This design was run with a modified .lib file in place of the original IHP SG13G2 PDK's. Gate delays, capacitances and power were changed (see the excerpt below), so these are not the results of the original IHP SG13G2. The PDK's .lef, .gds and wire RC files are unchanged.

$ cat src/rtl/keypad_scan_ctrl.sv
// 4x4 keypad scanner: column sequencing, frame debounce,
// single-key event detection and a small FWFT event FIFO.
module keypad_scan_ctrl #(
  parameter int SCAN_DIV       = 50000,
  parameter int DEBOUNCE_SCANS = 3,
  parameter int FIFO_DEPTH     = 4
) (
  input  logic                          clk,
  input  logic                          rst,
  input  logic [3:0]                    row,
  output logic [3:0]                    col,
  output logic                          ev_valid,
  output logic [3:0]                    ev_code,
  input  logic                          ev_pop,
  output logic [$clog2(FIFO_DEPTH):0]   fifo_count,
  output logic                          overflow,
  input  logic                          ovf_clr,
  output logic                          key_down
);

  localparam int CW = (SCAN_DIV > 2) ? $clog2(SCAN_DIV) : 1;
  localparam int SW = $clog2(DEBOUNCE_SCANS) + 1;
  localparam int AW = $clog2(FIFO_DEPTH);
  localparam int NW = AW + 1;

  localparam logic [CW-1:0] DWELL_LAST = CW'(SCAN_DIV - 1);
  localparam logic [SW-1:0] STB_MAX    = SW'(DEBOUNCE_SCANS - 1);
  localparam logic [NW-1:0] FULL_CNT   = NW'(FIFO_DEPTH);

  // (col,row) position, indexed col*4+row, to key code
  function automatic logic [3:0] key_code(
    input logic [3:0] idx
  );
    logic [3:0] k;
    case (idx)
      4'd0:    k = 4'h1;
      4'd1:    k = 4'h4;
      4'd2:    k = 4'h7;
      4'd3:    k = 4'hE;
      4'd4:    k = 4'h2;
      4'd5:    k = 4'h5;
      4'd6:    k = 4'h8;
      4'd7:    k = 4'h0;
      4'd8:    k = 4'h3;
      4'd9:    k = 4'h6;
      4'd10:   k = 4'h9;
      4'd11:   k = 4'hF;
      4'd12:   k = 4'hA;
      4'd13:   k = 4'hB;
      4'd14:   k = 4'hC;
      default: k = 4'hD;
    endcase
    return k;
  endfunction

  // scan sequencing state
  logic [CW-1:0] dwell;
  logic [1:0]    cidx;
  logic          sample;
  logic          frame_done;

  // debounce state
  logic [15:0]   frame;
  logic [15:0]   prev;
  logic [15:0]   deb;
  logic [SW-1:0] stb;

  logic [15:0]   frame_nx;
  logic [SW-1:0] stb_nx;
  logic          commit;
  logic          single_new;
  logic [3:0]    hit_idx;

  // event handoff into the FIFO, one edge after commit
  logic          push_pend;
  logic [3:0]    push_code;

  // FIFO state
  logic [3:0]    mem [FIFO_DEPTH];
  logic [AW-1:0] wp;
  logic [AW-1:0] rp;
  logic [NW-1:0] count;
  logic          full;
  logic          do_pop;
  logic          wr_en;
  logic          drop;

  assign sample     = (dwell == DWELL_LAST);
  assign frame_done = sample && (cidx == 2'd3);

  // one-hot column drive decoded from the column index
  always_comb begin
    col = 4'b0000;
    col[cidx] = 1'b1;
  end

  // dwell counter and column rotation
  always_ff @(posedge clk) begin
    if (!rst) begin
      dwell <= '0;
      cidx  <= 2'd0;
    end else if (sample) begin
      dwell <= '0;
      cidx  <= cidx + 2'd1;
    end else begin
      dwell <= dwell + CW'(1);
    end
  end

  // merge the current column's rows into the frame image
  always_comb begin
    frame_nx = frame;
    frame_nx[{cidx, 2'b00} +: 4] = ~row;
  end

  // stable-frame counter update for a completed frame
  always_comb begin
    stb_nx = '0;
    if (frame_nx == prev) begin
      stb_nx = (stb == STB_MAX) ? stb : stb + SW'(1);
    end
  end

  // locate the lowest set key of the new frame
  always_comb begin
    hit_idx = 4'd0;
    for (int i = 15; i >= 0; i--) begin
      if (frame_nx[i]) hit_idx = 4'(i);
    end
  end

  assign commit = frame_done
               && (stb_nx == STB_MAX)
               && (frame_nx != deb);

  // exactly one key down, and it is newly down
  assign single_new = (frame_nx != 16'h0)
                   && ((frame_nx & (frame_nx - 16'd1)) == 16'h0)
                   && ((frame_nx & ~deb) != 16'h0);

  // frame capture, debounce and commit
  always_ff @(posedge clk) begin
    if (!rst) begin
      frame     <= '0;
      prev      <= '0;
      deb       <= '0;
      stb       <= '0;
      key_down  <= 1'b0;
      push_pend <= 1'b0;
      push_code <= 4'h0;
    end else begin
      push_pend <= 1'b0;
      if (sample) begin
        frame <= frame_nx;
      end
      if (frame_done) begin
        stb <= stb_nx;
        if (frame_nx != prev) begin
          prev <= frame_nx;
        end
      end
      if (commit) begin
        deb       <= frame_nx;
        key_down  <= |frame_nx;
        push_pend <= single_new;
        push_code <= key_code(hit_idx);
      end
    end
  end

  assign full   = (count == FULL_CNT);
  assign do_pop = ev_pop && (count != '0);
  assign wr_en  = push_pend && (!full || do_pop);
  assign drop   = push_pend && full && !do_pop;

  // FIFO storage; contents are don't-care until written
  always_ff @(posedge clk) begin
    if (wr_en) begin
      mem[wp] <= push_code;
    end
  end

  // FIFO pointers, occupancy and sticky overflow
  always_ff @(posedge clk) begin
    if (!rst) begin
      wp       <= '0;
      rp       <= '0;
      count    <= '0;
      overflow <= 1'b0;
    end else begin
      if (wr_en) wp <= wp + AW'(1);
      if (do_pop) rp <= rp + AW'(1);
      case ({wr_en, do_pop})
        2'b10:   count <= count + NW'(1);
        2'b01:   count <= count - NW'(1);
        default: count <= count;
      endcase
      if (drop) begin
        overflow <= 1'b1;
      end else if (ovf_clr) begin
        overflow <= 1'b0;
      end
    end
  end

  assign ev_valid   = (count != '0);
  assign ev_code    = ev_valid ? mem[rp] : 4'h0;
  assign fifo_count = count;

endmodule

$ cat config.mk
export PLATFORM = ihp-sg13g2
export DESIGN_NAME = keypad_scan_ctrl
export DESIGN_NICKNAME = d
export VERILOG_FILES = /design/src/rtl/keypad_scan_ctrl.sv
export SDC_FILE = /design/constraint.sdc
export NUM_CORES = 1
export LEC_CHECK = 0
export BUFFER_PORTS_ARGS = -buffer_cell sg13g2_buf_2
export CAP_MARGIN = 30
export CORE_ASPECT_RATIO = 1.4
export CORE_UTILIZATION = 50
export DETAILED_ROUTE_END_ITERATION = 8
export HOLD_SLACK_MARGIN = 0.1
export LIB_FILES = /design/modified/sg13g2_stdcell_typ_1p20V_25C.lib
export PLACE_DENSITY = 0.82
export SYNTH_ARGS = -nofsm -noshare
export SYNTH_HDL_FRONTEND = slang
export SYNTH_SLANG_ARGS = --single-unit
export TNS_END_PERCENT = 5
$ cat constraint.sdc
create_clock -name clk -period 1.78 [get_ports clk]
set_clock_uncertainty 0.1 [all_clocks]
set_input_delay 0.089 -clock clk [delete_from_list [all_inputs] [get_ports clk]]
set_output_delay 0.089 -clock clk [all_outputs]
set_load 0.01 [all_outputs]
$ cat ihp-sg13g2_excerpts/config.mk
# Excerpt of ihp-sg13g2/config.mk
# The design's config.mk overrides what is set with ?=.
export DONT_USE_CELLS += \
sg13g2_lgcp_1 \
sg13g2_sighold \
sg13g2_slgcp_1 \
sg13g2_dfrbp_2
export MIN_ROUTING_LAYER    ?= Metal2
export MAX_ROUTING_LAYER    ?= Metal5
$ cat ihp-sg13g2_excerpts/tech.lef
# Excerpt of ihp-sg13g2/lef/sg13g2_tech.lef
LAYER Metal2
  TYPE ROUTING ;
  DIRECTION VERTICAL ;
  PITCH 0.48 ;
  WIDTH 0.20 ;
END Metal2
LAYER Metal3
  TYPE ROUTING ;
  DIRECTION HORIZONTAL ;
  PITCH 0.42 ;
  WIDTH 0.20 ;
END Metal3
LAYER Metal4
  TYPE ROUTING ;
  DIRECTION VERTICAL ;
  PITCH 0.48 ;
  WIDTH 0.20 ;
END Metal4
LAYER Metal5
  TYPE ROUTING ;
  DIRECTION HORIZONTAL ;
  PITCH 0.42 ;
  WIDTH 0.20 ;
END Metal5
# Excerpt of ihp-sg13g2/lef/sg13g2_stdcell.lef
SITE CoreSite
  CLASS CORE ;
  SIZE 0.48 BY 3.78 ;
END CoreSite
$ cat ihp-sg13g2_excerpts/setRC.tcl
# Excerpt of ihp-sg13g2/setRC.tcl
# Resistance in kohm and capacitance in pF, per um of wire. Final timing uses extracted values instead.
set_layer_rc -layer Metal2 -resistance 2.53519E-03 -capacitance 1.69121E-04
set_layer_rc -layer Metal3 -resistance 1.54329E-03 -capacitance 1.82832E-04
set_layer_rc -layer Metal4 -resistance 6.31424E-04 -capacitance 1.66454E-04
set_layer_rc -layer Metal5 -resistance 6.84051E-04 -capacitance 8.57431E-05
set_wire_rc -signal -resistance 2.07259E-03 -capacitance 1.73072E-04
set_wire_rc -clock -resistance 2.48603E-03 -capacitance 1.44812E-04
$ cat ihp-sg13g2_excerpts/modified/cells.lib
/* modified .lib: these are not the original PDK's values */
/* Excerpt of the modified library that the flow read. It holds, for a selection of cell families,
   the type with the most total area after synthesis of run 1. It also covers part of the worst
   setup path after synthesis of run 1. Delay tables are given for some arcs of that path, cut to
   the rows and columns near its slews and loads. Where several tables fit an arc's edges, the
   slowest sets its delay; tables that set no delay on this path are left out. The other tables are
   samples, cut to their first index points. Everything else is left out. */
/* /design/modified/sg13g2_stdcell_typ_1p20V_25C.lib (modified) */
library (sg13g2_stdcell_typ_1p20V_25C) {
  delay_model : table_lookup;
  capacitive_load_unit (1,pf);
  leakage_power_unit : "1pW";
  time_unit : "1ns";
  voltage_unit : "1V";
  input_threshold_pct_fall : 50;
  input_threshold_pct_rise : 50;
  nom_voltage : 1.2;
  output_threshold_pct_fall : 50;
  output_threshold_pct_rise : 50;
  slew_lower_threshold_pct_fall : 20;
  slew_lower_threshold_pct_rise : 20;
  slew_upper_threshold_pct_fall : 80;
  slew_upper_threshold_pct_rise : 80;
  power_lut_template (POWER_7x7ds1) {
    variable_1 : input_transition_time;
    variable_2 : total_output_net_capacitance;
  }
  lu_table_template (TIMING_DELAY_7x7ds1) {
    variable_1 : input_net_transition;
    variable_2 : total_output_net_capacitance;
  }
  power_lut_template (passive_POWER_7x1ds1) {
    variable_1 : input_transition_time;
  }
  cell (sg13g2_a21oi_1) {
    area : 9.072;
    cell_leakage_power : 208.348;
    pin (Y) {
      direction : "output";
      function : "!((A1*A2)+B1)";
    }
    pin (A1) {
      direction : "input";
      capacitance : 0.00343587;
    }
    pin (A2) {
      direction : "input";
      capacitance : 0.00347642;
    }
    pin (B1) {
      direction : "input";
      capacitance : 0.00328125;
    }
  }
  cell (sg13g2_a221oi_1) {
    area : 14.5152;
    pin (Y) {
      direction : "output";
      function : "!((A1*A2)+(B1*B2)+C1)";
      timing () {
        related_pin : "A2";
        timing_sense : negative_unate;
        timing_type : combinational;
        when : "(A1 * B1 * !B2 * !C1)";
        cell_rise (TIMING_DELAY_7x7ds1) {
          index_1 ("0.0186, 0.0966");
          index_2 ("0.001, 0.0234");
          values ( \
            "0.0948968, 0.254623", \
            "0.11911, 0.279842" \
          );
        }
      }
    }
    pin (A1) {
      direction : "input";
      capacitance : 0.00338187;
    }
    pin (A2) {
      direction : "input";
      capacitance : 0.00342282;
    }
    pin (B1) {
      direction : "input";
      capacitance : 0.00333396;
    }
    pin (B2) {
      direction : "input";
      capacitance : 0.00344347;
    }
    pin (C1) {
      direction : "input";
      capacitance : 0.00325573;
    }
  }
  cell (sg13g2_and2_1) {
    area : 9.072;
    cell_leakage_power : 249.074;
    pin (X) {
      direction : "output";
      function : "(A*B)";
      timing () {
        related_pin : "A";
        timing_sense : positive_unate;
        timing_type : combinational;
        cell_rise (TIMING_DELAY_7x7ds1) {
          index_1 ("0.0186, 0.0966, 0.174");
          index_2 ("0.001, 0.0234");
          values ( \
            "0.0543639, 0.110767", \
            "0.0807595, 0.137961", \
            "0.098081, 0.15596" \
          );
        }
      }
    }
    pin (A) {
      direction : "input";
      capacitance : 0.00241543;
    }
    pin (B) {
      direction : "input";
      capacitance : 0.00240931;
    }
  }
  cell (sg13g2_buf_1) {
    area : 7.2576;
    cell_leakage_power : 174.301;
    pin (X) {
      direction : "output";
      function : "A";
    }
    pin (A) {
      direction : "input";
      capacitance : 0.00303294;
    }
  }
  cell (sg13g2_buf_8) {
    area : 23.5872;
    pin (X) {
      direction : "output";
      function : "A";
      timing () {
        related_pin : "A";
        timing_sense : positive_unate;
        timing_type : combinational;
        cell_fall (TIMING_DELAY_7x7ds1) {
          index_1 ("0.0186, 0.0966, 0.174");
          index_2 ("0.001, 0.1872");
          values ( \
            "0.0466502, 0.0951522", \
            "0.0741465, 0.123544", \
            "0.0924534, 0.143452" \
          );
        }
      }
    }
    pin (A) {
      direction : "input";
      capacitance : 0.0114781;
    }
  }
  cell (sg13g2_dfrbpq_1) {
    area : 48.9888;
    cell_leakage_power : 750.459;
    pin (Q) {
      direction : "output";
      function : "IQ";
      timing () {
        related_pin : "CLK";
        timing_sense : non_unate;
        timing_type : rising_edge;
        cell_fall (TIMING_DELAY_7x7ds1) {
          index_1 ("0.0186, 0.0966, 0.174");
          index_2 ("0.001, 0.0234");
          values ( \
            "0.21137, 0.286492", \
            "0.262895, 0.338189", \
            "0.297532, 0.372787" \
          );
        }
      }
    }
    pin (CLK) {
      direction : "input";
      capacitance : 0.0034898;
      internal_power () {
        rise_power (passive_POWER_7x1ds1) {
          index_1 ("0.0186, 0.0966, 0.174");
          values ( \
            "0.00850604, 0.00820859, 0.00822891" \
          );
        }
      }
    }
    pin (D) {
      direction : "input";
      capacitance : 0.00178872;
    }
    pin (RESET_B) {
      direction : "input";
      capacitance : 0.00640919;
    }
    ff (IQ,IQN) {
      clear : "RESET_B'";
      clocked_on : "CLK";
      next_state : "D";
    }
  }
  cell (sg13g2_inv_1) {
    area : 5.4432;
    cell_leakage_power : 148.688;
    pin (Y) {
      direction : "output";
      function : "!(A)";
      timing () {
        related_pin : "A";
        timing_sense : negative_unate;
        timing_type : combinational;
        cell_rise (TIMING_DELAY_7x7ds1) {
          index_1 ("0.0186, 0.0966");
          index_2 ("0.001, 0.0234, 0.039");
          values ( \
            "0.0183026, 0.0755582, 0.114042", \
            "0.0354517, 0.113367, 0.153384" \
          );
        }
      }
    }
    pin (A) {
      direction : "input";
      capacitance : 0.00372769;
    }
  }
  cell (sg13g2_mux2_1) {
    area : 18.144;
    cell_leakage_power : 330.094;
    pin (X) {
      direction : "output";
      function : "(!S*A0)+(S*A1)";
      internal_power () {
        related_pin : "S";
        rise_power (POWER_7x7ds1) {
          index_1 ("0.0186, 0.0966, 0.174");
          index_2 ("0.001, 0.0234, 0.039");
          values ( \
            "0.00707988, 0.00737675, 0.0073982", \
            "0.00700864, 0.00729045, 0.007336", \
            "0.0069843, 0.00721089, 0.00725894" \
          );
        }
      }
    }
    pin (A0) {
      direction : "input";
      capacitance : 0.00300299;
    }
    pin (A1) {
      direction : "input";
      capacitance : 0.00311538;
    }
    pin (S) {
      direction : "input";
      capacitance : 0.00545433;
    }
  }
  cell (sg13g2_mux2_2) {
    area : 19.9584;
    pin (X) {
      direction : "output";
      function : "(!S*A0)+(S*A1)";
      timing () {
        related_pin : "S";
        timing_sense : negative_unate;
        timing_type : combinational;
        when : "(A0 * !A1)";
        cell_fall (TIMING_DELAY_7x7ds1) {
          index_1 ("0.0186, 0.0966");
          index_2 ("0.001, 0.0468, 0.078");
          values ( \
            "0.188753, 0.281494, 0.326376", \
            "0.228114, 0.321152, 0.365804" \
          );
        }
      }
    }
    pin (A0) {
      direction : "input";
      capacitance : 0.00299385;
    }
    pin (A1) {
      direction : "input";
      capacitance : 0.00310529;
    }
    pin (S) {
      direction : "input";
      capacitance : 0.00544555;
    }
  }
  cell (sg13g2_nand2_1) {
    area : 7.2576;
    cell_leakage_power : 115.369;
    pin (Y) {
      direction : "output";
      function : "!(A*B)";
      internal_power () {
        related_pin : "B";
        rise_power (POWER_7x7ds1) {
          index_1 ("0.0186, 0.0966, 0.174");
          index_2 ("0.001, 0.0234, 0.039");
          values ( \
            "0.00145779, 0.00156805, 0.00154961", \
            "0.00134379, 0.00146632, 0.0014702", \
            "0.00143073, 0.00142023, 0.00144797" \
          );
        }
      }
    }
    pin (A) {
      direction : "input";
      capacitance : 0.00372285;
    }
    pin (B) {
      direction : "input";
      capacitance : 0.00384177;
    }
  }
  cell (sg13g2_nand4_1) {
    area : 10.8864;
    pin (Y) {
      direction : "output";
      function : "!(A*B*C*D)";
      timing () {
        related_pin : "B";
        timing_sense : negative_unate;
        timing_type : combinational;
        cell_fall (TIMING_DELAY_7x7ds1) {
          index_1 ("0.0186, 0.0966");
          index_2 ("0.001, 0.0234");
          values ( \
            "0.0562663, 0.196866", \
            "0.0767126, 0.222168" \
          );
        }
      }
    }
    pin (A) {
      direction : "input";
      capacitance : 0.00370363;
    }
    pin (B) {
      direction : "input";
      capacitance : 0.00388334;
    }
    pin (C) {
      direction : "input";
      capacitance : 0.0039075;
    }
    pin (D) {
      direction : "input";
      capacitance : 0.00386915;
    }
  }
  cell (sg13g2_nor2_1) {
    area : 7.2576;
    cell_leakage_power : 191.553;
    pin (Y) {
      direction : "output";
      function : "!(A+B)";
    }
    pin (A) {
      direction : "input";
      capacitance : 0.00325353;
    }
    pin (B) {
      direction : "input";
      capacitance : 0.00312339;
    }
  }
  cell (sg13g2_nor2b_1) {
    area : 9.072;
    pin (Y) {
      direction : "output";
      function : "!(A+!B_N)";
      timing () {
        related_pin : "A";
        timing_sense : negative_unate;
        timing_type : combinational;
        cell_rise (TIMING_DELAY_7x7ds1) {
          index_1 ("0.0186, 0.0966");
          index_2 ("0.001, 0.0234");
          values ( \
            "0.0314366, 0.149598", \
            "0.0518461, 0.18099" \
          );
        }
      }
    }
    pin (A) {
      direction : "input";
      capacitance : 0.00312812;
    }
    pin (B_N) {
      direction : "input";
      capacitance : 0.00242455;
    }
  }
  cell (sg13g2_o21ai_1) {
    area : 9.072;
    cell_leakage_power : 300.137;
    pin (Y) {
      direction : "output";
      function : "!((A1+A2)*B1)";
      timing () {
        related_pin : "A1";
        timing_sense : negative_unate;
        timing_type : combinational;
        cell_rise (TIMING_DELAY_7x7ds1) {
          index_1 ("0.0186, 0.0966");
          index_2 ("0.001, 0.0234, 0.039");
          values ( \
            "0.0594889, 0.199028, 0.294576", \
            "0.08486, 0.227868, 0.323668" \
          );
        }
      }
    }
    pin (A1) {
      direction : "input";
      capacitance : 0.00333783;
    }
    pin (A2) {
      direction : "input";
      capacitance : 0.00330719;
    }
    pin (B1) {
      direction : "input";
      capacitance : 0.00317753;
    }
  }
  cell (sg13g2_or2_1) {
    area : 9.072;
    cell_leakage_power : 198.768;
    pin (X) {
      direction : "output";
      function : "(A+B)";
      timing () {
        related_pin : "A";
        timing_sense : positive_unate;
        timing_type : combinational;
        cell_rise (TIMING_DELAY_7x7ds1) {
          index_1 ("0.0186, 0.0966, 0.174");
          index_2 ("0.001, 0.0234, 0.039");
          values ( \
            "0.0484754, 0.105213, 0.142566", \
            "0.0804361, 0.137624, 0.175022", \
            "0.101047, 0.158983, 0.196346" \
          );
        }
      }
    }
    pin (A) {
      direction : "input";
      capacitance : 0.00281437;
    }
    pin (B) {
      direction : "input";
      capacitance : 0.00261872;
    }
  }
  cell (sg13g2_tiehi) {
    area : 7.2576;
    cell_leakage_power : 82.4539;
    pin (L_HI) {
      direction : "output";
      function : "1";
    }
  }
  cell (sg13g2_xor2_1) {
    area : 14.5152;
    cell_leakage_power : 303.1;
    pin (X) {
      direction : "output";
      function : "(A^B)";
      timing () {
        related_pin : "A";
        timing_sense : non_unate;
        timing_type : combinational;
        cell_rise (TIMING_DELAY_7x7ds1) {
          index_1 ("0.0186, 0.0966, 0.174");
          index_2 ("0.001, 0.0234, 0.039");
          values ( \
            "0.0575517, 0.186854, 0.275412", \
            "0.0855928, 0.219292, 0.308138", \
            "0.102753, 0.246597, 0.336188" \
          );
        }
      }
    }
    pin (A) {
      direction : "input";
      capacitance : 0.00700923;
    }
    pin (B) {
      direction : "input";
      capacitance : 0.00626544;
    }
  }
}
(results with the modified .lib)
# ---- Word-level counts from Yosys, hierarchy flattened
# Memory sizes are Yosys's and may differ from the RTL's. A register that Yosys moved wholly into a read port is not among the register bits.
# Index checks and enable logic that the tools add are counted.
dict set report word_totals {
  register_bits 79
  ramBits 16
  rom_bits 64
  input_bits 8
  output_inout_bits 14
  wordCells 95
  memories 2
}
dict set report op_classes {
  n_addsub 9
  order_cmp 2
  n_eq_ne 10
  shifts 2
  mux 29
  n_bitwise 5
  reduce_logical 24
}
# memory depth width read_ports rd_clocked_by_memory_dff write_ports line
set memory_table {}
lappend memory_table {{(name not given)} 16 4 1 1 0 35} ;# case (idx)
lappend memory_table {mem 4 4 1 1 1 79} ;# logic [3:0] mem [FIFO_DEPTH];
# operator n
set ops {}
lappend ops {{two-way mux 4 bit} 17}
lappend ops {{AND 16 bit} 2}
lappend ops {{inequality test 16 bit} 2}
lappend ops {{nonzero test 16 bit} 2}
lappend ops {{adder 16 x 1 -> 16 bit, second input constant} 1}
lappend ops {{bitwise mux 16 bit} 1}
lappend ops {{== test 16 bit} 1}
lappend ops {{== test 16 bit, second input constant} 1}
lappend ops {{logical NOT 16 bit} 1}
lappend ops {{inverter 16 bit} 1}
lappend ops {{OR reduction 16 bit} 1}
lappend ops {{variable shift 4 x 6 -> 16 bit, first input constant} 1}
lappend ops {{variable part select 4 x 6 -> 16 bit} 1}
lappend ops {{subtractor 16 x 1 -> 16 bit, second input constant} 1}
lappend ops {{logical AND 1 bit} 10}
lappend ops {{adder 2 x 1 -> 2 bit, second input constant} 3}
lappend ops {{adder 3 x 1 -> 3 bit, second input constant} 2}
lappend ops {{== test 3 x 2 -> 1 bit, second input constant} 2}
lappend ops {{two-way mux 3 bit} 2}
lappend ops {{negation 4 -> 6 bit} 1}
lappend ops {{case mux 3 bit (2 select lines)} 1}
lappend ops {{two-way mux 1 bit} 5}
lappend ops {{== test 2 bit, second input constant} 2}
lappend ops {{two-way mux 2 bit} 2}
lappend ops {{14 further kinds} 18}

# ---- Depth between registers and ports, before layout
# Gate-level depths: netlist of run 1.
dict set report depth {
  ltp_word 19
  depth_mapped 14
  depth_no_buf 9
}

# ---- Worst setup path before layout of run 1
# Ideal clock, no wire load.
dict set report synth_timing {
  kind {reg-to-reg}
  startpoint {register cidx[1]}
  endpoint {register push_code[2]}
  setup_ns 0.183
  arrival_ns 1.589
  required_ns 1.497
  path_slack_ns -0.092
  stages_incl_launch_ff 12
  path_buffers 4
  synth_period_minus_slack_ns 1.872
  path_cell_list {dfrbpq_1 -> buf_8 -> nor2b_1 -> buf_4 -> mux2_2 -> a21oi_1 -> nand4_1 -> nor4_2 -> nand4_1 -> buf_4 -> buf_4 -> a221oi_1}
}
dict set report synth_via {
  elab_chain_cells 19
  elab_cells_between_ends 28
  cone_classes {add/sub: 1; eq/ne: 4; shift: 2; mux: 18; reduce/logical: 3}
}
# item line
set synth_rtl {}
lappend synth_rtl {{from (decl)} 58} ;# logic [1:0] cidx;
lappend synth_rtl {{from (signal assigned)} 104} ;# cidx <= cidx + 2'd1;
lappend synth_rtl {{negation 4 -> 6 bit} 113} ;# frame_nx[{cidx, 2'b00} +: 4] = ~row;
lappend synth_rtl {{variable part select 4 x 6 -> 16 bit / variable shift 4 x 6 -> 16 bit (equally long branches)} 113}
lappend synth_rtl {{bitwise mux 16 bit} 113}
lappend synth_rtl {{two-way mux 4 bit (16 in series)} 128} ;# if (frame_nx[i]) hit_idx = 4'(i);
lappend synth_rtl {{to (decl)} 76} ;# logic [3:0] push_code;
# Several ways; a longest one is shown, not always the timed one.
# A chain may end at the register's enable or synchronous reset.

# ---- Final worst setup path of run 1
dict set report layout_timing {
  startpoint {register cidx[1]}
  endpoint {register deb[14]}
}
dict set report layout_via {
  elab_chain_cells 8
  elab_cells_between_ends 12
  cone_classes {add/sub: 1; eq/ne: 4; shift: 2; mux: 2; reduce/logical: 3}
}
# item line
set layout_rtl {}
lappend layout_rtl {{negation 4 -> 6 bit} 113}
lappend layout_rtl {{variable part select 4 x 6 -> 16 bit / variable shift 4 x 6 -> 16 bit (equally long branches)} 113}
lappend layout_rtl {{bitwise mux 16 bit} 113}
lappend layout_rtl {{== test 16 bit} 119} ;# if (frame_nx == prev) begin
lappend layout_rtl {{two-way mux 3 bit} 119}
lappend layout_rtl {{== test 3 x 2 -> 1 bit} 133} ;# && (stb_nx == STB_MAX)
lappend layout_rtl {{logical AND 1 bit} 133}
lappend layout_rtl {{logical AND 1 bit} 134} ;# && (frame_nx != deb);
lappend layout_rtl {{to (signal assigned)} 163} ;# deb <= frame_nx;
lappend layout_rtl {{to (decl)} 65} ;# logic [15:0] deb;
# Several ways; a longest one is shown, not always the timed one.

# ---- The excerpt's cells in the synthesized netlist of run 1
# cell_type n area_um2
set synth_cell_usage {}
lappend synth_cell_usage {dfrbpq_1 101 4947.9}
lappend synth_cell_usage {mux2_1 55 997.9}
lappend synth_cell_usage {nand2_1 106 769.3}
lappend synth_cell_usage {a21oi_1 82 743.9}
lappend synth_cell_usage {nor2_1 72 522.5}
lappend synth_cell_usage {o21ai_1 36 326.6}
lappend synth_cell_usage {buf_1 38 275.8}
lappend synth_cell_usage {xor2_1 19 275.8}
lappend synth_cell_usage {nor2b_1 21 190.5}
lappend synth_cell_usage {and2_1 19 172.4}
lappend synth_cell_usage {nand4_1 12 130.6}
lappend synth_cell_usage {or2_1 14 127.0}
lappend synth_cell_usage {a221oi_1 8 116.1}
lappend synth_cell_usage {inv_1 18 98.0}
lappend synth_cell_usage {buf_8 3 70.8}
lappend synth_cell_usage {mux2_2 1 20.0}
lappend synth_cell_usage {tiehi 1 7.3}
lappend synth_cell_usage {{types not in the excerpt (20)} 203 2334.9}
lappend synth_cell_usage {{all cells} 809 12127.3}

# ---- Slew, load and delay along the worst setup path after synthesis of run 1
# Ideal clock, no wire load.
dict set report synth_launch {
  kind {reg-to-reg}
  launch_clock_arrival_ns 0.0000
}
# cell_type pins edge_in_out in_slew_ns fanout load_cap_pF cell_delay_ns
set synth_arcs {}
lappend synth_arcs {dfrbpq_1 {CLK -> Q} {rise -> fall} 0.0000 3 0.0169 0.2525}
lappend synth_arcs {buf_8 {A -> X} {fall -> fall} 0.0824 10 0.0394 0.0793}
lappend synth_arcs {nor2b_1 {A -> Y} {fall -> rise} 0.0238 1 0.0052 0.0549}
lappend synth_arcs {buf_4 {A -> X} {rise -> rise} 0.0553 8 0.0483 0.0957}
lappend synth_arcs {mux2_2 {S -> X} {rise -> fall} 0.0480 5 0.0182 0.2385}
lappend synth_arcs {a21oi_1 {A2 -> Y} {fall -> rise} 0.0710 1 0.0040 0.0736}
lappend synth_arcs {nand4_1 {B -> Y} {rise -> fall} 0.0520 2 0.0092 0.1171}
lappend synth_arcs {nor4_2 {B -> Y} {fall -> rise} 0.1097 4 0.0156 0.1983}
lappend synth_arcs {nand4_1 {D -> Y} {rise -> fall} 0.1739 3 0.0156 0.1959}
lappend synth_arcs {buf_4 {A -> X} {fall -> fall} 0.1638 10 0.0357 0.1083}
lappend synth_arcs {buf_4 {A -> X} {fall -> fall} 0.0343 10 0.0366 0.0701}
lappend synth_arcs {a221oi_1 {A2 -> Y} {fall -> rise} 0.0316 1 0.0018 0.1045}
dict set report synth_path_end {
  arrival_ns 1.5887
  required_ns 1.4969
  path_slack_ns -0.0918
}

(results with the modified .lib)
==> results of run 1 <==
==> tightest hold or removal path, cell delays in order <==
cell           delay, ns
dlygate4sd3_1       0.27
buf_2               0.09
and2_1              0.06
==> layer usage <==
metal | part of all wire | vias up
Metal1 | - | 3298
Metal2 | 0.55 | 2999
Metal3 | 0.35 | 354
Metal4 | 0.098 | 2
Metal5 | 0.00049 | -
==> final timing paths <==
check        slack, ns  depth (start not counted)         to
max reg2reg      -0.17                         11    deb[14]
min reg2reg       0.27                          2  mem[3][0]
min               0.21                          3    deb[14]
max              -0.17                         11    deb[14]
==> area by class of cell <==
cell class,instances,share of cell area
clock buffer,21,0.0513
clock inverter,11,0.00395
inverter,19,0.00706
multi-input combinational,626,0.435
sequential,101,0.327
tie,101,0.0483
timing repair buffer,217,0.127
==> power by group through the flow <==
stage / Combinational [W] / Clock (W) / Sequential, W
after CTS: 0.000163 / 0.00199 / 0.00238
after floorplan: 0.000106 / 0 / 0.00240
after global placement: 0.000156 / 0 / 0.00240
final: 0.000174 / 0.00196 / 0.00238
after detailed placement: 0.000158 / 0 / 0.00240
after global routing: 0.000193 / 0.00207 / 0.00238
==> synth_stat cells (18+ instances only) <==
master    instances
nand3_1          19
nand2_1         106
xor2_1           19
buf_1            38
mux2_1           55
a21oi_1          82
inv_1            18
nand2b_1         58
and2_1           19
o21ai_1          36
dfrbpq_1        101
nor2_1           72
nor2b_1          21
==> cell families after synthesis <==
| family | share of synthesized area |
|---|---|
| AND/OR/NAND/NOR | 0.279 |
| AO/OA/AOI/OAI | 0.116 |
| flip-flops | 0.408 |
| buffers and inverters | 0.0570 |
| multiplexers | 0.0965 |
| XOR/XNOR | 0.0431 |
| other | 0.000598 |
==> sequential cells by signal, summed over array words and instances, names as in the netlist, 3 cells and up, named ones only <==
name / cells
deb: 16
dwell: 16
fifo_count: 3
frame: 16
mem: 16
prev: 16
push_code: 4
stb: 3
==> metrics by stage <==
stage	instances	cell area, um2
floorplan	909	12900
global placement	1048	14000
detailed placement	1048	14000
CTS	1089	15000
global route	1096	15200
finish	1096	15200
==> repair_timing <==
item                                    4_1_cts  5_1_grt
cloned                                        0        0
gates resized for setup                      12       25
setup buffers                                 5        9
endpoints found under the hold margin        15        0
hold buffers                                  5        0
pin swaps                                    10       15
endpoints found under the setup margin       39       52
==> metrics.md, run 1 <==
| Metric | Value |
|---|---|
| Status | `finished, violations left` |
| Violated checks | `fanout limit, setup timing` |
| Die width | `167 um` |
| H-tree levels | `4` |
| RSZ-0062 raised after global routing | `true` |
| Max Fclk | `0.513 GHz` |
| Switching Share | `0.218` |
| Cell variety after synth | `37` |
| CP max stage delay | `0.28 ns` |
| Slowest cell on the critical path | `dfrbpq_2` |
| Fin nets | `1091` |
| Clock insertion delay at the later pin of the skew report | `0.25 ns` |
| Initial antenna violation count | `0` |
| GR Util Metal2 | `0.288` |
| Most frequent cells in the layout | `152 x buf_1, 104 x nand2_1, 101 x tiehi` |
| Clock root cell | `buf_8` |
| Slew headroom | `0.870` |
| GR Layer Usage Metal3 | `0.118` |
| Delay-heaviest family, CP | `simple AND/OR/NAND/NOR gates` |
| Routed WL per cell | `around 24 um` |
| Wl on Metal2 | `about 15000 um` |
| Most frequent CP cell | `mux2_1` |
| I/O Buffers | `21` |
| Clock power frac | `0.434` |
| Reg-to-Reg Start | `cidx[1]` |
| Critical path origin | `cidx[1]` |
| Worst-path clk slew | `approximately 0.02 ns` |
| Starting density of the core | `0.510` |
| Row count | `48` |
| Metal4 Track Usage GR | `0.0123` |
| Startpoint Class | `register` |
| CORE AREA | `23800 um2` |
| Routed wire length | `26500 um` |
| Bufs and invs on worst path | `3` |
| Synth warnings | `1` |
| Pwr per Cell Area | `297 nW/um2` |
| Cell Chain, Critical Path | `nor2b_2 -> buf_1 -> mux2_1 -> xor2_1 -> or4_1 -> nor4_2 -> nand4_1 -> buf_4 -> buf_8 -> mux2_1 -> and2_1` |
| Internal power | `roughly 0.0035 W` |
| Synth Area per Inst | `between 10 and 15 um2` |
| Hpwl dp | `20300 um` |
| Crit Path Category | `reg2reg` |
| Reg power frac | `0.527` |
| GRT Total Usage | `0.0988` |
| PnR worst setup slack | `-0.169 ns` |
| Pre-CTS WS | `-0.183 ns` |
| Synth top area share | `0.408` |
| Final Hold Violating Endpoints | `0` |
| Slew @ Worst Pin | `0.325 ns` |
| Post-synth top area cell | `dfrbpq_1` |
| Metal3 routed WL | `9310 um` |
| Crit Path Max Fanout | `6` |
| Hold WS | `around 0.21 ns` |
| First-pass DRT Iterations | `5` |
| TAP cells | `0` |
| Via density | `6.07` |
| Die Y-Extent | `219 um` |
| Seq/Total Area, Yosys | `0.408` |
| Max-slew violations | `0` |
| Antenna cells | `0` |
| First-pass GRT wire length | `between 40000 and 50000 um` |
| Vias in the first global route | `approximately 6200` |
| Clock Sinks | `approximately 100` |
| Largest net degree at the start of global routing | `17` |
| Vias post-DR | `between 6000 and 7000` |
| Comb pwr share | `0.039` |
| Hold path startpoint | `rst` |
| Fillers | `roughly 1200` |
| Final number of setup-violating endpoints | `38` |
| CTS max path bufs | `2` |
| Lkg Pwr | `930 nW` |
| Total gr overflow | `0` |
| P&R area growth vs syn | `25.0%` |
| Fin crit share | `1.09` |
| CTS Buf Count | `17` |
| Hold Path Class | `in2reg` |
| Mapped Cells | `809` |
| Multi-input gate area | `6600 um2` |
| GP Congestion | `0.550` |
| Reg area | `4950 um2` |
| Post-DRT Antenna Nets | `0` |
| Synthesis-stage register bit count | `101` |
| NetSw | `0.000985 W` |
| Metal4 routed WL | `~2600 um` |
| DRC | `0` |
| Top_reg_cell synth | `dfrbpq_1` |
| Boundary pin count | `22` |
| Ratio of cells with drive above 1 in the final layout | `0.0985` |
| DIE AREA | `36500 um2` |
| Peak VDD IR | `0.0129 V` |
| CTS tree | `built` |
| Sum of negative setup slack | `-3.75 ns` |
| Number of max-cap violations | `0` |
| Layout Utilization | `0.638` |
| Critical Path AT | `a little under 2 ns` |
| Commonest non-fill, non-tap cell in the layout | `buf_1` |
| Synthesized area | `12100 um2` |
| Fin crit period | `1.95 ns` |
| CP endpoint kind | `register` |
| DRT iter0 DRCs | `just under 600` |
| Pins over their fanout limit | `1` |
| Pwr Total | `between 0.004 and 0.005 W` |
| WP data required | `1.77 ns` |
| Gr busiest metal | `Metal2` |
| Largest cells by area after synthesis | `dfrbpq_1 41%, mux2_1 8.2%, nand2_1 6.3%` |
No activity file was read; power rests on OpenSTA's default activity.
==> inputs of run 2 (changes only) <==
Settings changed: CELL_PAD_IN_SITES_DETAIL_PLACEMENT set to 0, CELL_PAD_IN_SITES_GLOBAL_PLACEMENT set to 1, CORE_UTILIZATION 50 to 45, PLACE_DENSITY 0.82 to 0.89.
(results with the modified .lib)
==> metrics.md, run 2 (synthesis gave the netlist of run 1 again) <==
| Metric | Value |
|---|---|
| Post-DRT Antenna Nets | `0` |
| Fin crit period | `1.88 ns` |
| Pwr per Cell Area | `292 nW/um2` |
| Boundary pin count | `22` |
| Routed WL per cell | `23.8 um` |
| PnR worst setup slack | `-0.0980 ns` |
| Reg2reg setup slack | `-0.1 ns` |
| First-pass GRT wire length | `41100 um` |
| Pins over their fanout limit | `1` |
| Hold path startpoint | `rst` |
| DRC | `0` |
| Max-slew violations | `0` |
| Hold worst-path end | `deb[14]` |
| Via density | `roughly 5.9` |
| Clock Sinks | `around 100` |
| Routed wire length | `~26000 um` |
| GRT Total Usage | `0.0908` |
| Fillers | `approximately 1500` |
| Post-route cell area | `between 15000 and 20000 um2` |
| Peak VDD IR | `0.00744 V` |
| TAP cells | `0` |
| DP Area | `around 14000 um2` |
| Critical Path AT | `roughly 1.9 ns` |
| Most frequent cells in the layout | `153 x buf_1, 105 x nand2_1, 101 x tiehi` |
| RSZ-0062 raised after global routing | `true` |
| Wl on Metal2 | `14700 um` |
| Final Hold Violating Endpoints | `0` |
| Starting density of the core | `0.455` |
| Total gr overflow | `0` |
| Largest net degree at the start of global routing | `17` |
| Final number of setup-violating endpoints | `41` |
| Vias in the first global route | `6330` |
| Metal4 routed WL | `2300 um` |
| Reg2reg path depth | `11` |
| Vias post-DR | `6554` |
| Lkg Pwr | `1150 nW` |
| H-tree levels | `4` |
| Clock root cell | `buf_8` |
| Number of max-cap violations | `0` |
| Crit Path Category | `reg2reg` |
| CTS max path bufs | `2` |
| Row count | `51` |
| P&R area growth vs syn | `26.7%` |
| GP Congestion | `0.499` |
| Commonest non-fill, non-tap cell in the layout | `buf_1` |
| Metal3 routed WL | `9330 um` |
| Hpwl dp | `20500 um` |
| I/O Buffers | `21` |
| Clock insertion delay at the later pin of the skew report | `0.25 ns` |
| Reg-to-Reg Start | `cidx[1]` |
| Violated checks | `fanout limit, setup timing` |
| Antenna cells | `0` |
| Initial antenna violation count | `0` |
| Hold Path Class | `in2reg` |
| CORE AREA | `26600 um2` |
| Crit Path Max Fanout | `8` |
| Reg2Reg Capture Point | `deb[8]` |
| Worst-path clk slew | `0.02 ns` |
| Slew @ Worst Pin | `0.322 ns` |
| Pre-CTS WS | `-0.153 ns` |
| DRT iter0 DRCs | `537` |
| CP endpoint kind | `register` |
| Die Y-Extent | `229 um` |
| Worst Hold Depth | `3` |
| Die width | `174 um` |
| Startpoint Class | `register` |
| DIE AREA | `39800 um2` |
| Status | `finished, violations left` |
| Max Fclk | `0.532 GHz` |
| Fin nets | `1105` |
| CTS Buf Count | `17` |
| Fin crit share | `1.06` |
| Layout Utilization | `0.577` |
| Slew headroom | `0.872` |
| CTS tree | `built` |
| Ratio of cells with drive above 1 in the final layout | `0.101` |
| WP data required | `1.75 ns` |
| First-pass DRT Iterations | `5` |
[run 2: cell types whose count changed in the layout (fill, tap and decap cells not counted), sizes merged]
cell	delta
buf	+9
dlygate4sd3	+1
[run 2: area by class of cell]
type	count	area [um2]	share of cell area
Clock buffer	17	749	0.0488
Clock inverter	11	59.9	0.00390
Inverter	19	105	0.00685
Multi-Input combinational cell	626	6580	0.428
Sequential cell	101	4950	0.322
Tie cell	101	733	0.0477
Timing Repair Buffer	231	2190	0.142
[run 2: how the worst max path moves through the flow]
stage	from	depth (start not counted)	endpoint	slack, ns
finish	cidx[1]	11	deb[8]	-0.1
global route	cidx[0]	15	deb[8]	-0.19
global placement	cidx[1]	13	deb[11]	-0.13
floorplan	cidx[0]	11	push_code[2]	-0.06
detailed placement	cidx[1]	13	deb[8]	-0.15
CTS	cidx[1]	11	deb[8]	-0.1
[run 2: where the power goes]
group          internal [W]  switching [W]
Clock               0.00108       0.000857
Sequential          0.00238     0.00000306
Combinational     0.0000459       0.000125
Total               0.00350       0.000986
[run 2: per-stage QoR]
stage,total power (W),TNS [ns],hold WS [ns],std cells
after CTS,0.00452,-2.07,-0.00611,1097
after floorplan,0.00250,-0.821,0.144,909
after detailed placement,0.00255,-4.05,0.192,1049
final,0.00449,-2.21,0.214,1106
after global placement,0.00255,-3.12,0.189,1049
after global routing,0.00464,-5.60,0.210,1106
[run 2: metal layers]
metal	part of all wire	global-route usage	up-vias
Metal4	0.087	0.0131	4
Metal1	-	-	3326
Metal2	0.56	0.258	2958
Metal5	0.00038	0	-
Metal3	0.35	0.113	266
[run 2: what timing repair did]
item / 4_1_cts / 5_1_grt
pin swaps: 21 / 14
hold buffers: 5 / 1
setup endpoints to repair: 40 / 41
setup buffers: 15 / 8
endpoints found under the hold margin: 17 / 1
gates resized for setup: 17 / 10
[run 2: critical path, stage by stage, from the launching register on]
cell	delay, ns
dfrbpq_2	0.29
nor2b_2	0.13
mux2_1	0.22
xor2_1	0.12
or4_1	0.21
nor4_2	0.16
nand4_1	0.11
buf_4	0.11
buf_8	0.07
buf_8	0.06
nand2b_1	0.06
a21oi_1	0.06
==> inputs of run 3 (changes only) <==
Settings changed: PLACE_DENSITY 0.89 to unset, PLACE_DENSITY_LB_ADDON set to 0.1, TNS_END_PERCENT 5 to unset.
(results with the modified .lib)
==> metrics.md, run 3 (synthesis gave the netlist of run 1 again) <==
| Metric | Value |
|---|---|
| Fillers | `1505` |
| Clock insertion delay at the later pin of the skew report | `0.26 ns` |
| PnR worst setup slack | `-0.117 ns` |
| Largest net degree at the start of global routing | `17` |
| Post-route cell area | `15600 um2` |
| Clock Sinks | `roughly 100` |
| Delay-heaviest family, CP | `simple AND/OR/NAND/NOR gates` |
| Fin nets | `1127` |
| First-pass DRT Iterations | `5` |
| Violated checks | `fanout limit, setup timing` |
| Die Y-Extent | `roughly 230 um` |
| Number of max-cap violations | `0` |
| Commonest non-fill, non-tap cell in the layout | `buf_1` |
| CTS Buf Count | `17` |
| Max-slew violations | `0` |
| Fin crit share | `1.07` |
| TAP cells | `0` |
| Slowest cell on the critical path | `dfrbpq_2` |
| Non-filler cells, final | `1128` |
| DRC | `0` |
| Placed Instances | `between 1000 and 1500` |
| CORE AREA | `26600 um2` |
| Starting density of the core | `0.455` |
| Worst-path clk slew | `0.02 ns` |
| Layout Utilization | `0.585` |
| Fin crit period | `1.90 ns` |
| Reg2reg setup slack | `-0.12 ns` |
| Peak VDD IR | `roughly 0.012 V` |
| Final Hold Violating Endpoints | `0` |
| Cell Chain, Critical Path | `buf_4 -> nor2b_2 -> buf_8 -> mux2_1 -> nand2b_1 -> nand4_1 -> buf_1 -> nor4_2 -> nand4_1 -> buf_4 -> buf_16 -> buf_16 -> nand2b_1 -> a21oi_1` |
| DIE AREA | `39800 um2` |
| I/O Buffers | `21` |
| Clock root cell | `buf_8` |
| Via density | `5.86` |
| DRT iter0 DRCs | `431` |
| Routed WL per cell | `between 20 and 30 um` |
| CP max stage delay | `~0.26 ns` |
| Routed wire length | `28600 um` |
| Post-DRT Antenna Nets | `0` |
| Startpoint Class | `register` |
| Die width | `174 um` |
| GP Congestion | `0.483` |
| Critical Path AT | `1.86 ns` |
| Hold Path Class | `in2reg` |
| Hpwl dp | `23100 um` |
| Pre-CTS WS | `-0.166 ns` |
| Ratio of cells with drive above 1 in the final layout | `0.114` |
| WP data required | `between 1.5 and 2 ns` |
| CTS max path bufs | `2` |
| Vias post-DR | `6610` |
| Boundary pin count | `22` |
| Lkg Pwr | `roughly 1100 nW` |
| Crit Path Category | `reg2reg` |
| CTS tree | `built` |
| Row count | `51` |
| Pwr per Cell Area | `289 nW/um2` |
| Status | `finished, violations left` |
| Max Fclk | `0.527 GHz` |
| GRT Total Usage | `0.0990` |
| Initial antenna violation count | `0` |
| Vias in the first global route | `roughly 6500` |
| Total gr overflow | `0` |
| Final number of setup-violating endpoints | `37` |
| First-pass GRT wire length | `44400 um` |
| P&R area growth vs syn | `28.5%` |
| Most frequent cells in the layout | `167 x buf_1, 102 x nand2_1, 101 x tiehi` |
| H-tree levels | `4` |
| Pins over their fanout limit | `1` |
| Bufs and invs on worst path | `6` |
| RSZ-0062 raised after global routing | `true` |
| Crit Path Max Fanout | `8` |
| Slew @ Worst Pin | `0.310 ns` |
| CP endpoint kind | `register` |
| Slew headroom | `0.876` |
| Antenna cells | `0` |
| DP Area | `14100 um2` |
[run 3: cell types whose count changed in the layout (fill, tap and decap cells not counted), sizes merged]
cell	previous run	this run
buf	242	264
[run 3: final timing paths]
path / startpoint / to / depth (start not counted)
setup / recovery: cidx[1] / deb[3] / 14
hold / removal: rst / deb[14] / 3
setup reg to reg: cidx[1] / deb[3] / 14
hold reg to reg: mem[3][0] / mem[3][0] / 2
[run 3: layout make-up]
type	count	area [um2]	share of cell area
multi-input combinational	626	6610	0.424
sequential	101	4960	0.318
timing repair buffer	253	2370	0.152
clock buffer	17	749	0.0481
tie	101	733	0.0470
inverter	19	105	0.00675
clock inverter	11	59.9	0.00384
[run 3: through the flow]
stage	TNS (ns)	total power [W]	hold WS, ns
3_5_place_dp	-3.89	0.00256	0.195
2_1_floorplan	-0.821	0.00250	0.144
4_1_cts	-2.41	0.00454	0.108
5_1_grt	-3.61	0.00467	0.237
3_3_place_gp	-2.15	0.00255	0.191
6_report	-2.63	0.00451	0.236
[run 3: worst min-delay path, stage by stage]
cell           delay, ns
dlygate4sd3_1       0.27
buf_2               0.09
and2_1              0.06
[run 3: power by group]
part	internal, W	switching (W)	total, W
Combinational	0.0000479	0.000128	0.000176
Sequential	0.00238	0.00000458	0.00238
Clock	0.00108	0.000869	0.00195
Total	0.00350	0.00100	0.00451
[run 3: what timing repair did]
action	in CTS	in global routing
endpoints found under the hold margin	15	1
hold buffers	5	1
endpoints found under the setup margin	38	42
setup buffers	26	10
resized for setup	28	24
pin swaps	21	16
[run 3: layer usage]
| layer | GRT usage | wire, um | part of all wire | up-vias |
|---|---|---|---|---|
| Metal5 | 0 | 0 | 0 | - |
| Metal4 | 0.00707 | 2080 | 0.073 | 0 |
| Metal2 | 0.291 | 16500 | 0.58 | 2970 |
| Metal3 | 0.122 | 10100 | 0.35 | 283 |
| Metal1 | - | - | - | 3357 |
